--- config.mk ---
export PLATFORM = ihp-sg13g2
export DESIGN_NAME = router_alloc_ctrl
export DESIGN_NICKNAME = d
export VERILOG_FILES = /design/src/rtl/router_alloc_ctrl.sv
export SDC_FILE = /design/constraint.sdc
export NUM_CORES = 1
export LEC_CHECK = 0
export BUFFER_PORTS_ARGS = -buffer_cell sg13g2_buf_2
export CORE_MARGIN = 20
export CORE_UTILIZATION = 60
export CTS_CLUSTER_DIAMETER = 30
export DETAILED_ROUTE_END_ITERATION = 12
export GPL_TIMING_DRIVEN = 0
export PLACE_DENSITY_LB_ADDON = 0.12
export REMOVE_ABC_BUFFERS = 1
export SKIP_LAST_GASP = 1
export SYNTH_ARGS = -nofsm -noshare
export SYNTH_HDL_FRONTEND = slang
export SYNTH_SLANG_ARGS = --single-unit
--- constraint.sdc ---
create_clock -name clk_i -period 2.9 [get_ports clk_i]
set_input_delay 0.29 -clock clk_i [delete_from_list [all_inputs] [get_ports clk_i]]
set_output_delay 0.29 -clock clk_i [all_outputs]
set_load 0.02 [all_outputs]
--- src/rtl/router_alloc_ctrl.sv ---
// router_alloc_ctrl: 5-port NoC switch allocator with single-flit input slots, XY-wrap routing and round-robin output arbitration
module router_alloc_ctrl #(
  parameter int          WIDTH_PACKAGE = 33,
  parameter logic [3:0]  ROUTER_LOC    = 4'b01_01
) (
  input  logic                       clk_i,
  input  logic                       rst_ni,
  input  logic [4:0]                 in_valid_i,
  output logic [4:0]                 in_ready_o,
  input  logic [5*WIDTH_PACKAGE-1:0] in_data_i,
  output logic [4:0]                 out_valid_o,
  input  logic [4:0]                 out_ready_i,
  output logic [5*WIDTH_PACKAGE-1:0] out_data_o,
  output logic [14:0]                out_src_o
);
  localparam int         W       = WIDTH_PACKAGE;
  localparam logic [2:0] P_LEFT  = 3'd0;
  localparam logic [2:0] P_RIGHT = 3'd1;
  localparam logic [2:0] P_UP    = 3'd2;
  localparam logic [2:0] P_DOWN  = 3'd3;
  localparam logic [2:0] P_PE    = 3'd4;
  localparam logic       ST_EMPTY = 1'b0;
  localparam logic       ST_HELD  = 1'b1;

  logic [4:0]   state_q;
  logic [W-1:0] slot_data_q  [5];
  logic [2:0]   slot_route_q [5];
  logic [4:0]   out_valid_q;
  logic [W-1:0] out_data_q   [5];
  logic [2:0]   out_src_q    [5];
  logic [2:0]   rr_q         [5];
  logic [4:0]   can_load;
  logic [4:0]   grant;
  logic [4:0]   freed;
  logic [2:0]   win          [5];
  logic [2:0]   idx;

  // Destinations 13..15 fold onto node 0; both axes use 2-bit wrap distance
  function automatic logic [2:0] route(input logic [3:0] d);
    logic [1:0] xd, yd, dx, dy;
    xd = d > 4'd12 ? 2'd0 : d[1:0];
    yd = d > 4'd12 ? 2'd0 : d[3:2];
    dx = xd - ROUTER_LOC[3:2];
    dy = yd - ROUTER_LOC[1:0];
    return dx == 2'd1 ? P_RIGHT : dx != 2'd0 ? P_LEFT :
           dy == 2'd1 ? P_UP : dy != 2'd0 ? P_DOWN : P_PE;
  endfunction

  function automatic logic [2:0] wrap5(input logic [2:0] p, input int k);
    logic [3:0] s;
    s = {1'b0, p} + 4'(k);
    return s >= 4'd5 ? 3'(s - 4'd5) : s[2:0];
  endfunction

  assign can_load    = ~out_valid_q | out_ready_i;
  assign in_ready_o  = ~state_q;
  assign out_valid_o = out_valid_q;

  // Round-robin pick per output; scanning from farthest to nearest leaves the nearest requester as winner
  always_comb begin
    grant = '0;
    freed = '0;
    idx   = '0;
    for (int o = 0; o < 5; o++) begin
      win[o] = '0;
      for (int k = 5; k >= 1; k--) begin
        idx = wrap5(rr_q[o], k);
        if (state_q[idx] == ST_HELD && slot_route_q[idx] == 3'(o)) begin
          grant[o] = can_load[o];
          win[o]   = idx;
        end
      end
    end
    for (int i = 0; i < 5; i++)
      for (int o = 0; o < 5; o++)
        if (grant[o] && win[o] == 3'(i)) freed[i] = 1'b1;
  end

  // Flatten per-port output registers onto the packed buses
  always_comb begin
    for (int p = 0; p < 5; p++) begin
      out_data_o[p*W +: W] = out_data_q[p];
      out_src_o[p*3 +: 3]  = out_src_q[p];
    end
  end

  // Input slots: capture flit and its route when empty, release on grant
  always_ff @(posedge clk_i or negedge rst_ni) begin
    if (!rst_ni) begin
      state_q <= '0;
      for (int p = 0; p < 5; p++) begin
        slot_data_q[p]  <= '0;
        slot_route_q[p] <= '0;
      end
    end else begin
      for (int p = 0; p < 5; p++) begin
        if (state_q[p] == ST_EMPTY && in_valid_i[p]) begin
          state_q[p]      <= ST_HELD;
          slot_data_q[p]  <= in_data_i[p*W +: W];
          slot_route_q[p] <= route(in_data_i[p*W+W-4 +: 4]);
        end else if (freed[p]) begin
          state_q[p] <= ST_EMPTY;
        end
      end
    end
  end

  // Output stage: load winner, or retire the current flit when drained with nothing pending
  always_ff @(posedge clk_i or negedge rst_ni) begin
    if (!rst_ni) begin
      out_valid_q <= '0;
      for (int o = 0; o < 5; o++) begin
        out_data_q[o] <= '0;
        out_src_q[o]  <= '0;
        rr_q[o]       <= 3'd4;
      end
    end else begin
      for (int o = 0; o < 5; o++) begin
        if (grant[o]) begin
          out_valid_q[o] <= 1'b1;
          out_data_q[o]  <= slot_data_q[win[o]];
          out_src_q[o]   <= win[o];
          rr_q[o]        <= win[o];
        end else if (out_ready_i[o]) begin
          out_valid_q[o] <= 1'b0;
        end
      end
    end
  end
endmodule

==> qor.csv, run 1 <==
stage;metric;value;unit
outcome;status;finished, violations left;
outcome;violations;max-fanout violations;
sta;fin_crit_sh;99.24;%
synth;ys_ff_latch;375;
setup_path;cp-start-kind;flip-flop;
synth;synthCells;2994;
grt;grt_max_degree;17;
grt;overflow;0;
synth;yosysUniqueCellTypes;41;
drt;drt_iter0_markers;3203;
min_path;hp-class;in2reg;
setup_path;rr_worst_depth;17;
final_layout;final_layout_size_suffix_gt1_share;25.64;%
final_layout;filler_cell_count;3377;
setup_path;cpMostUsedCell;buf_2;
die;tap_cells;0;
die;io_pins;367;
synth;synth_comb_area_leader;simple AND/OR/NAND/NOR gates;
sta;finClkSkew;0.01836;ns
drt;drt_pre_antenna_iters;5;
setup_path;crit_cells;17;
final_layout;diodes;0;
placement;dpl_cell_area;50480;µm²
drt;route.vias.total;27690;
clock_tree;cts_buffer_depth;4;
sta;fmax;0.3475;GHz
sta;relSlewSlack;79.11;%
sta;finalSetupViolCount;0;
final_layout;final_area;61010;µm²
clock_tree;cts_tree;done;
clock_tree;clock_latency;0.40;ns
final_layout;final_common_cell;buf_2;
setup_path;path_cells;buf_4, buf_2, buf_2, nor2b_2, nand3_1, a221oi_1, and3_2, o21ai_1, mux2_1, a221oi_1, buf_2, buf_2, buf_2, buf_2, mux2_1, a22oi_1, o21ai_1;
min_path;whs_path_depth;3;
sta;tns;0;ns
drt;drt-vias-per-instance;7.561;
synth;synthSimpleGateAreaFrac;19.28;%
grt;antenna_found_initial;0;
sta;drv_fanout;1;
sta;hold_viol;0;
drt;wirelength;158300;µm
sta;tightest_slew;0.5238;ns
synth;yosysSeqAreaShare;37.25;%
setup_path;cp_max_fo;8;
synth;synth-compound-area-share;13.68;%
clock_tree;cts.sinks;375;
sta;rsz0062_at_grt;true;
synth;muxShareOfSynthArea;17.52;%
setup_path;crit_arrival;3.13;ns
grt;grt_pass1_wl;220100;µm
die;dieArea;106700;µm²
drt;routedWlPerCell;43.23;µm
die;die_y;326.7;µm
clock_tree;clk_pin_slew;0.02;ns
setup_path;path_delay_family;buffers and inverters;
grt;grt_usage;18.58;%
placement;hpwl;116200;µm
die;die_w;326.7;µm
sta;report.final.slew_viol_count;0;
drt;drtAntennaViolNets;0;
die;coreArea;81240;µm²
synth;syn_area;49320;µm²
grt;grt_pass1_vias;25590;
flow_run;drv_cap;0;
sta;fin_crit;2.878;ns
die;rows;75;
drt;drc;0;
setup_path;worstSetupEndpointType;flip-flop;
setup_path;crit_slowest_cell;a221oi_1;
final_layout;area_growth;23.69;%
clock_tree;root_buffer;buf_16;
synth;yosysWarnings;1;
final_layout;finalNetCount;3765;
placement;gp_congestion;0.5703;
setup_path;crit_path_max_incr_delay;0.27;ns
clock_tree;htree_num_levels;5;
clock_tree;numCtsBuffers;162;
placement;portBuffers;366;
synth;syn_avg_cell_area;16.47;µm²
final_layout;layout_common_cells;buf_2 (470), dfrbpq_1 (371), mux2_1 (323);
setup_path;critPathBufInv;7;
die;start_util;60.71;%
setup_path;critical_path_required;3.15;ns
sta;holdWs;0.05366;ns
synth;synthXorXnorAreaFrac;0.2060;%
setup_path;crit_type;reg2reg;
==> area by class of cell <==
type | instances | area, µm² | area share [%]
Multi-Input combinational cell | 2044 | 25140 | 41.21
Inverter | 137 | 769.3 | 1.261
Timing Repair Buffer | 868 | 8080 | 13.24
Sequential cell | 375 | 18380 | 30.12
Clock inverter | 53 | 359.3 | 0.5888
Clock buffer | 185 | 8283 | 13.58
==> path summary, 6_finish.rpt <==
| path | startpoint | to | slack, ns |
|---|---|---|---|
| min | in_data_i[1] | slot_data_q[133] | 0.05 |
| min in group asynchronous | rst_ni | slot_data_q[64] | 0.46 |
| max | out_src_o[12] | out_data_o[149] | 0.02 |
| max reg2reg | out_src_o[12] | out_data_o[149] | 0.02 |
| min reg2reg | out_src_o[5] | out_src_o[5] | 0.29 |
| max in group asynchronous | rst_ni | slot_data_q[39] | 1.39 |
==> synthesized netlist by cell type (all sizes together) <==
library cell / count / area [µm²]
buf: 438 / 5180
dfrbpq: 375 / 18370
mux2: 323 / 5861
o21ai: 299 / 2713
nand2: 250 / 1829
inv: 137 / 767.5
nor2: 120 / 907.2
a21o: 108 / 1372
nor2b: 103 / 1058
and2: 100 / 907.2
nor3: 87 / 883.6
a21oi: 81 / 751.2
a221oi: 81 / 1176
nand3: 78 / 707.6
nand2b: 75 / 685.8
mux4: 73 / 2781
a22oi: 68 / 737.7
nor4: 57 / 979.8
nand4: 38 / 413.7
or2: 32 / 290.3
and3: 18 / 228.6
nand3b: 17 / 215.9
and4: 14 / 203.2
or3: 9 / 114.3
or4: 6 / 87.09
xor2: 4 / 58.06
xnor2: 3 / 43.55
==> logic make-up after synthesis <==
family,Yosys count
muxes,396
buffers and inverters,575
xor gates and xnor gates,7
DFF,375
and+or+nand+nor,1004
AOI/OAI and AO/OA,637
==> sequential cells by signal (all words and copies together), names as in the netlist <==
name,cells
out_data_o,165
slot_data_q,165
out_src_o,15
slot_route_q,15
out_valid_o,5
rr_q,5
state_q,5
==> timing repair <==
action,in CTS,in global routing
hold buffers,0,8
endpoints found under the hold margin,0,8
pin swaps,26,38
setup buffers,47,48
gates resized for setup,198,132
setup endpoints to repair,176,173
==> stage by stage <==
| stage | std cells | util [%] | worst slack (ns) |
|---|---|---|---|
| after floorplan | 2556 | - | -3.177 |
| after global placement | 2922 | 58.43 | -7.228 |
| after detailed placement | 3337 | 62.13 | -1.153 |
| after CTS | 3614 | 73.87 | 0.001027 |
| after global routing | 3662 | 75.10 | -0.04984 |
| final | 3662 | 75.10 | 0.02204 |
==> tightest hold or removal path: cells and delay by family <==
| family | cells | cell delay [ns] |
|---|---|---|
| buffers and inverters | 1 | 0.06 |
| AOI/OAI and AO/OA | 1 | 0.04 |
| and+or+nand+nor | 1 | 0.03 |
==> per-layer routing <==
layer	up-vias	GRT usage (%)	routed length, µm
Metal1	12120	-	-
Metal5	-	0.2810	1328
Metal3	2315	28.30	66950
Metal2	13130	44.57	70560
Metal4	122	3.101	19480
Power of run 1 is left out: the tool's default activity adds up to more than one toggle a clock period on the data nets, which glitch-free logic cannot reach.
==> inputs of run 2 (changes only) <==
--- a/config.mk
+++ b/config.mk
@@ -7,11 +7,10 @@
 export LEC_CHECK = 0
 export BUFFER_PORTS_ARGS = -buffer_cell sg13g2_buf_2
 export CORE_MARGIN = 20
-export CORE_UTILIZATION = 60
+export CORE_UTILIZATION = 30
 export CTS_CLUSTER_DIAMETER = 30
 export DETAILED_ROUTE_END_ITERATION = 12
 export GPL_TIMING_DRIVEN = 0
-export PLACE_DENSITY_LB_ADDON = 0.12
 export REMOVE_ABC_BUFFERS = 1
 export SKIP_LAST_GASP = 1
 export SYNTH_ARGS = -nofsm -noshare
==> qor.csv, run 2 (synthesis results as in run 1) <==
stage;metric;value;unit
outcome;status;finished, violations left;
outcome;violations;max-fanout violations;
final_layout;final_common_cell;buf_2;
setup_path;cp_max_fo;8;
clock_tree;clk_pin_slew;0.02;ns
sta;rsz0062_at_grt;true;
final_layout;layout_common_cells;buf_2 (480), dfrbpq_1 (369), mux2_1 (322);
drt;route.vias.total;27040;
clock_tree;cts_buffer_depth;4;
placement;placedCellCount;3333;
flow_run;drv_cap;0;
drt;routedWlPerCell;47.38;µm
final_layout;fin_cells;3725;
die;die_w;445.5;µm
grt;grt_pass1_vias;25720;
die;rows;106;
placement;hpwl;138600;µm
sta;finClkSkew;0.01992;ns
drt;wirelength;176500;µm
sta;relSlewSlack;76.42;%
setup_path;crit_arrival;3.10;ns
die;dieArea;198500;µm²
setup_path;startpoint;slot_route_q[14];
drt;drc;0;
drt;drtAntennaViolNets;0;
clock_tree;htree_num_levels;5;
final_layout;final_layout_size_suffix_gt1_share;25.48;%
sta;drv_fanout;1;
setup_path;cp-start-kind;flip-flop;
sta;fin_crit;2.831;ns
drt;drt_pre_antenna_iters;7;
drt;drt_iter0_markers;2473;
grt;grt_max_degree;17;
grt;grt_usage;11.12;%
setup_path;critical_path_required;3.17;ns
grt;antenna_found_initial;4;
die;start_util;30.39;%
sta;finalSetupViolCount;0;
clock_tree;numCtsBuffers;163;
final_layout;filler_cell_count;9903;
die;io_pins;367;
setup_path;crit_type;reg2reg;
clock_tree;cts.sinks;375;
grt;grt_pass1_wl;238000;µm
die;coreArea;162300;µm²
min_path;hold_start;in_data_i[20];
die;die_y;445.5;µm
setup_path;reg2reg_from;slot_route_q[14];
sta;tightest_slew;0.5913;ns
clock_tree;root_buffer;buf_16;
grt;overflow;0;
placement;portBuffers;366;
setup_path;worstSetupEndpointType;flip-flop;
sta;fmax;0.3532;GHz
placement;gp_congestion;0.5599;
min_path;hp-class;in2reg;
die;tap_cells;0;
final_layout;finalNetCount;3824;
sta;fin_crit_sh;97.63;%
clock_tree;cts_tree;done;
drt;drt-vias-per-instance;7.260;
sta;hold_viol;0;
clock_tree;clock_latency;0.40;ns
final_layout;area_growth;25.79;%
sta;report.final.slew_viol_count;0;
-- run 2: cell count changes in the layout (fill, tap and decap cells not counted), sizes merged --
cell,before,now
antennanp,0,1
dlygate4sd3,8,57
buf,1045,1057
inv,190,191
-- run 2: worst paths after layout --
| check | depth (start not counted) | slack (ns) | to |
|---|---|---|---|
| max in group asynchronous | 6 | 1.47 | out_data_o[164] |
| min in group asynchronous | 3 | 0.60 | slot_data_q[60] |
| min reg2reg | 2 | 0.29 | out_src_o[5] |
| max reg2reg | 16 | 0.07 | out_data_o[78] |
| max | 16 | 0.07 | out_data_o[78] |
| min | 3 | 0.07 | slot_data_q[152] |
-- run 2: what timing repair did --
action | 4_1_cts | 5_1_grt
setup endpoints to repair | 186 | 164
endpoints found under the hold margin | 46 | 11
resized for setup | 217 | 133
hold buffers | 46 | 11
cloned | 0 | 0
pin swaps | 27 | 24
setup buffers | 62 | 41
-- run 2: cell type report --
class	count	area [µm²]	area share (%)
flip-flops and latches	375	18380	29.63
multi-input cells	2044	25150	40.53
repair buffers	926	9110	14.68
diodes	1	5.443	0.008773
inverters	137	772.9	1.246
clock buffers	188	8288	13.36
clock inverters	54	341.1	0.5498
-- run 2: per-layer routing --
metal   wire (µm)  part of all wire [%]  track usage, %
Metal5       1181                  0.67          0.1234
Metal4      14620                   8.3           1.148
Metal3      80470                    46           18.62
Metal2      80220                    45           25.26
-- run 2: worst max-delay path: stages (launching register included) --
cell	delay [ns]
dfrbpq_1	0.23
buf_2	0.19
nand3b_1	0.23
nand2b_2	0.22
a221oi_1	0.18
a221oi_1	0.16
buf_2	0.13
nor2_2	0.11
nor3_2	0.08
nor2_2	0.07
buf_4	0.16
buf_2	0.15
and3_2	0.22
buf_4	0.17
buf_2	0.19
nor2b_1	0.15
nor4_2	0.05
-- run 2: metrics by stage --
stage / hold WS, ns / utilization (%) / setup TNS [ns] / instance area, µm² / worst slack [ns]
final: 0.06757 / 38.22 / 0 / 62050 / 0.06877
after global routing: 0.001086 / 38.22 / -0.06177 / 62050 / -0.01374
after CTS: 0.0007928 / 37.57 / -0.01004 / 60980 / -0.01004
after detailed placement: 0.2866 / 31.08 / -167.22 / 50450 / -1.226
after global placement: 0.2858 / 29.24 / -1933.50 / 47460 / -7.947
after floorplan: 0.3020 / - / -271.31 / 44140 / -3.177
Power of run 2 is left out for the same reason.
==> inputs of run 3 (changes only) <==
==> constraint.sdc (replaced) <==
create_clock -name clk_i -period 2.9 [get_ports clk_i]
set_input_delay 0.58 -clock clk_i [delete_from_list [all_inputs] [get_ports clk_i]]
set_output_delay 0.58 -clock clk_i [all_outputs]
set_load 0.02 [all_outputs]
==> qor.csv, run 3 (synthesis results as in run 1) <==
stage;metric;value;unit
final_layout;filler_cell_count;9972;
drt;drtAntennaViolNets;0;
placement;gp_congestion;0.5599;
drt;route.vias.total;26670;
sta;relSlewSlack;76.39;%
sta;fin_crit;2.831;ns
sta;report.final.slew_viol_count;0;
grt;overflow;0;
sta;finClkSkew;0.01952;ns
sta;drv_fanout;1;
clock_tree;clk_pin_slew;0.02;ns
clock_tree;numCtsBuffers;163;
clock_tree;cts_buffer_depth;4;
outcome;status;finished, violations left;
sta;hold_viol;0;
drt;wl_metal3;80490;µm
die;io_pins;367;
grt;grt_usage;11.10;%
clock_tree;htree_num_levels;5;
die;dieArea;198500;µm²
flow_run;drv_cap;0;
min_path;hold_start;out_src_o[5];
die;start_util;30.39;%
setup_path;worstSetupEndpointType;flip-flop;
final_layout;area_growth;23.91;%
die;die_w;445.5;µm
placement;hpwl;138600;µm
min_path;whs_path_depth;2;
grt;grt_max_degree;17;
drt;drt_pre_antenna_iters;7;
die;tap_cells;0;
placement;dpl_cell_area;50450;µm²
final_layout;final_area;61120;µm²
sta;fmax;0.3533;GHz
drt;drt_iter0_markers;2405;
setup_path;r2r_slack;0.07;ns
clock_tree;root_buffer;buf_16;
setup_path;crit_type;reg2reg;
sta;fin_crit_sh;97.61;%
outcome;violations;max-fanout violations;
clock_tree;clock_latency;0.40;ns
drt;drc;0;
final_layout;final_common_cell;buf_2;
min_path;holdPathEnd;out_src_o[5];
die;die_y;445.5;µm
drt;metal2Wirelength;79590;µm
drt;routedWlPerCell;47.87;µm
min_path;hp-class;reg2reg;
setup_path;crit_arrival;3.10;ns
sta;fin_ws;0.06934;ns
final_layout;layout_common_cells;buf_2 (480), dfrbpq_1 (369), mux2_1 (322);
grt;grt_pass1_wl;237100;µm
clock_tree;cts_tree;done;
placement;portBuffers;366;
final_layout;final_layout_size_suffix_gt1_share;25.88;%
setup_path;cp-start-kind;flip-flop;
die;rows;106;
sta;finalSetupViolCount;0;
die;coreArea;162300;µm²
drt;drt-vias-per-instance;7.272;
drt;wirelength;175600;µm
sta;tns;0;ns
setup_path;cp_max_fo;8;
setup_path;rr_endpoint;out_data_o[78];
clock_tree;cts.sinks;375;
sta;tightest_slew;0.5919;ns
final_layout;finalNetCount;3767;
setup_path;rr_worst_depth;16;
placement;dp_slack;-1.226;ns
sta;rsz0062_at_grt;true;
grt;grt_pass1_vias;25490;
sta;holdWs;0.2868;ns
setup_path;critical_path_required;3.17;ns
grt;antenna_found_initial;4;
drt;wl_metal4;14530;µm
setup_path;reg2reg_from;slot_route_q[14];
[run 3: per-layer routing]
metal   part of all wire [%]  global-route usage, %  vias up
Metal2                    45                  25.15    12790
Metal4                   8.3                  1.156       80
Metal5                  0.56                 0.1028        -
Metal1                     -                      -    12130
Metal3                    46                  18.64     1677
[run 3: cell type report]
cell class,instances,area (µm²),share of cell area (%)
Clock inverter,54,341.1,0.5581
Multi-Input combinational cell,2044,25150,41.15
Inverter,137,772.9,1.265
Sequential cell,375,18380,30.08
Clock buffer,188,8288,13.56
Timing Repair Buffer,869,8179,13.38
Antenna cell,1,5.443,0.008906
[run 3: through the flow]
stage | std cells | util (%)
global placement | 2922 | 29.24
CTS | 3631 | 37.11
global route | 3668 | 37.65
floorplan | 2556 | -
detailed placement | 3333 | 31.08
finish | 3668 | 37.65
[run 3: worst max path at each step]
stage	start	endpoint	depth (start not counted)
floorplan	out_src_o[12]	state_q[0]	10
global placement	out_src_o[10]	out_data_o[113]	10
detailed placement	out_src_o[10]	out_data_o[101]	17
CTS	out_src_o[10]	out_data_o[101]	18
global route	slot_route_q[14]	out_data_o[67]	16
finish	slot_route_q[14]	out_data_o[78]	16
[run 3: critical path, stage by stage, from the launching register on]
cell and delay, ns:
dfrbpq_1 0.23, buf_2 0.19, nand3b_1 0.24, nand2b_2 0.23
a221oi_1 0.18, a221oi_1 0.16, buf_2 0.13, nor2_2 0.11
nor3_2 0.08, nor2_2 0.07, buf_4 0.16, buf_2 0.15
and3_2 0.21, buf_4 0.17, buf_2 0.19, nor2b_1 0.15
nor4_2 0.05
[run 3: what timing repair did]
action	CTS	global route
gates resized for setup	217	133
hold buffers	0	0
pin swaps	27	24
hold endpoints to repair	0	0
setup buffers	62	41
setup endpoints to repair	186	164
Power of run 3 is left out for the same reason.
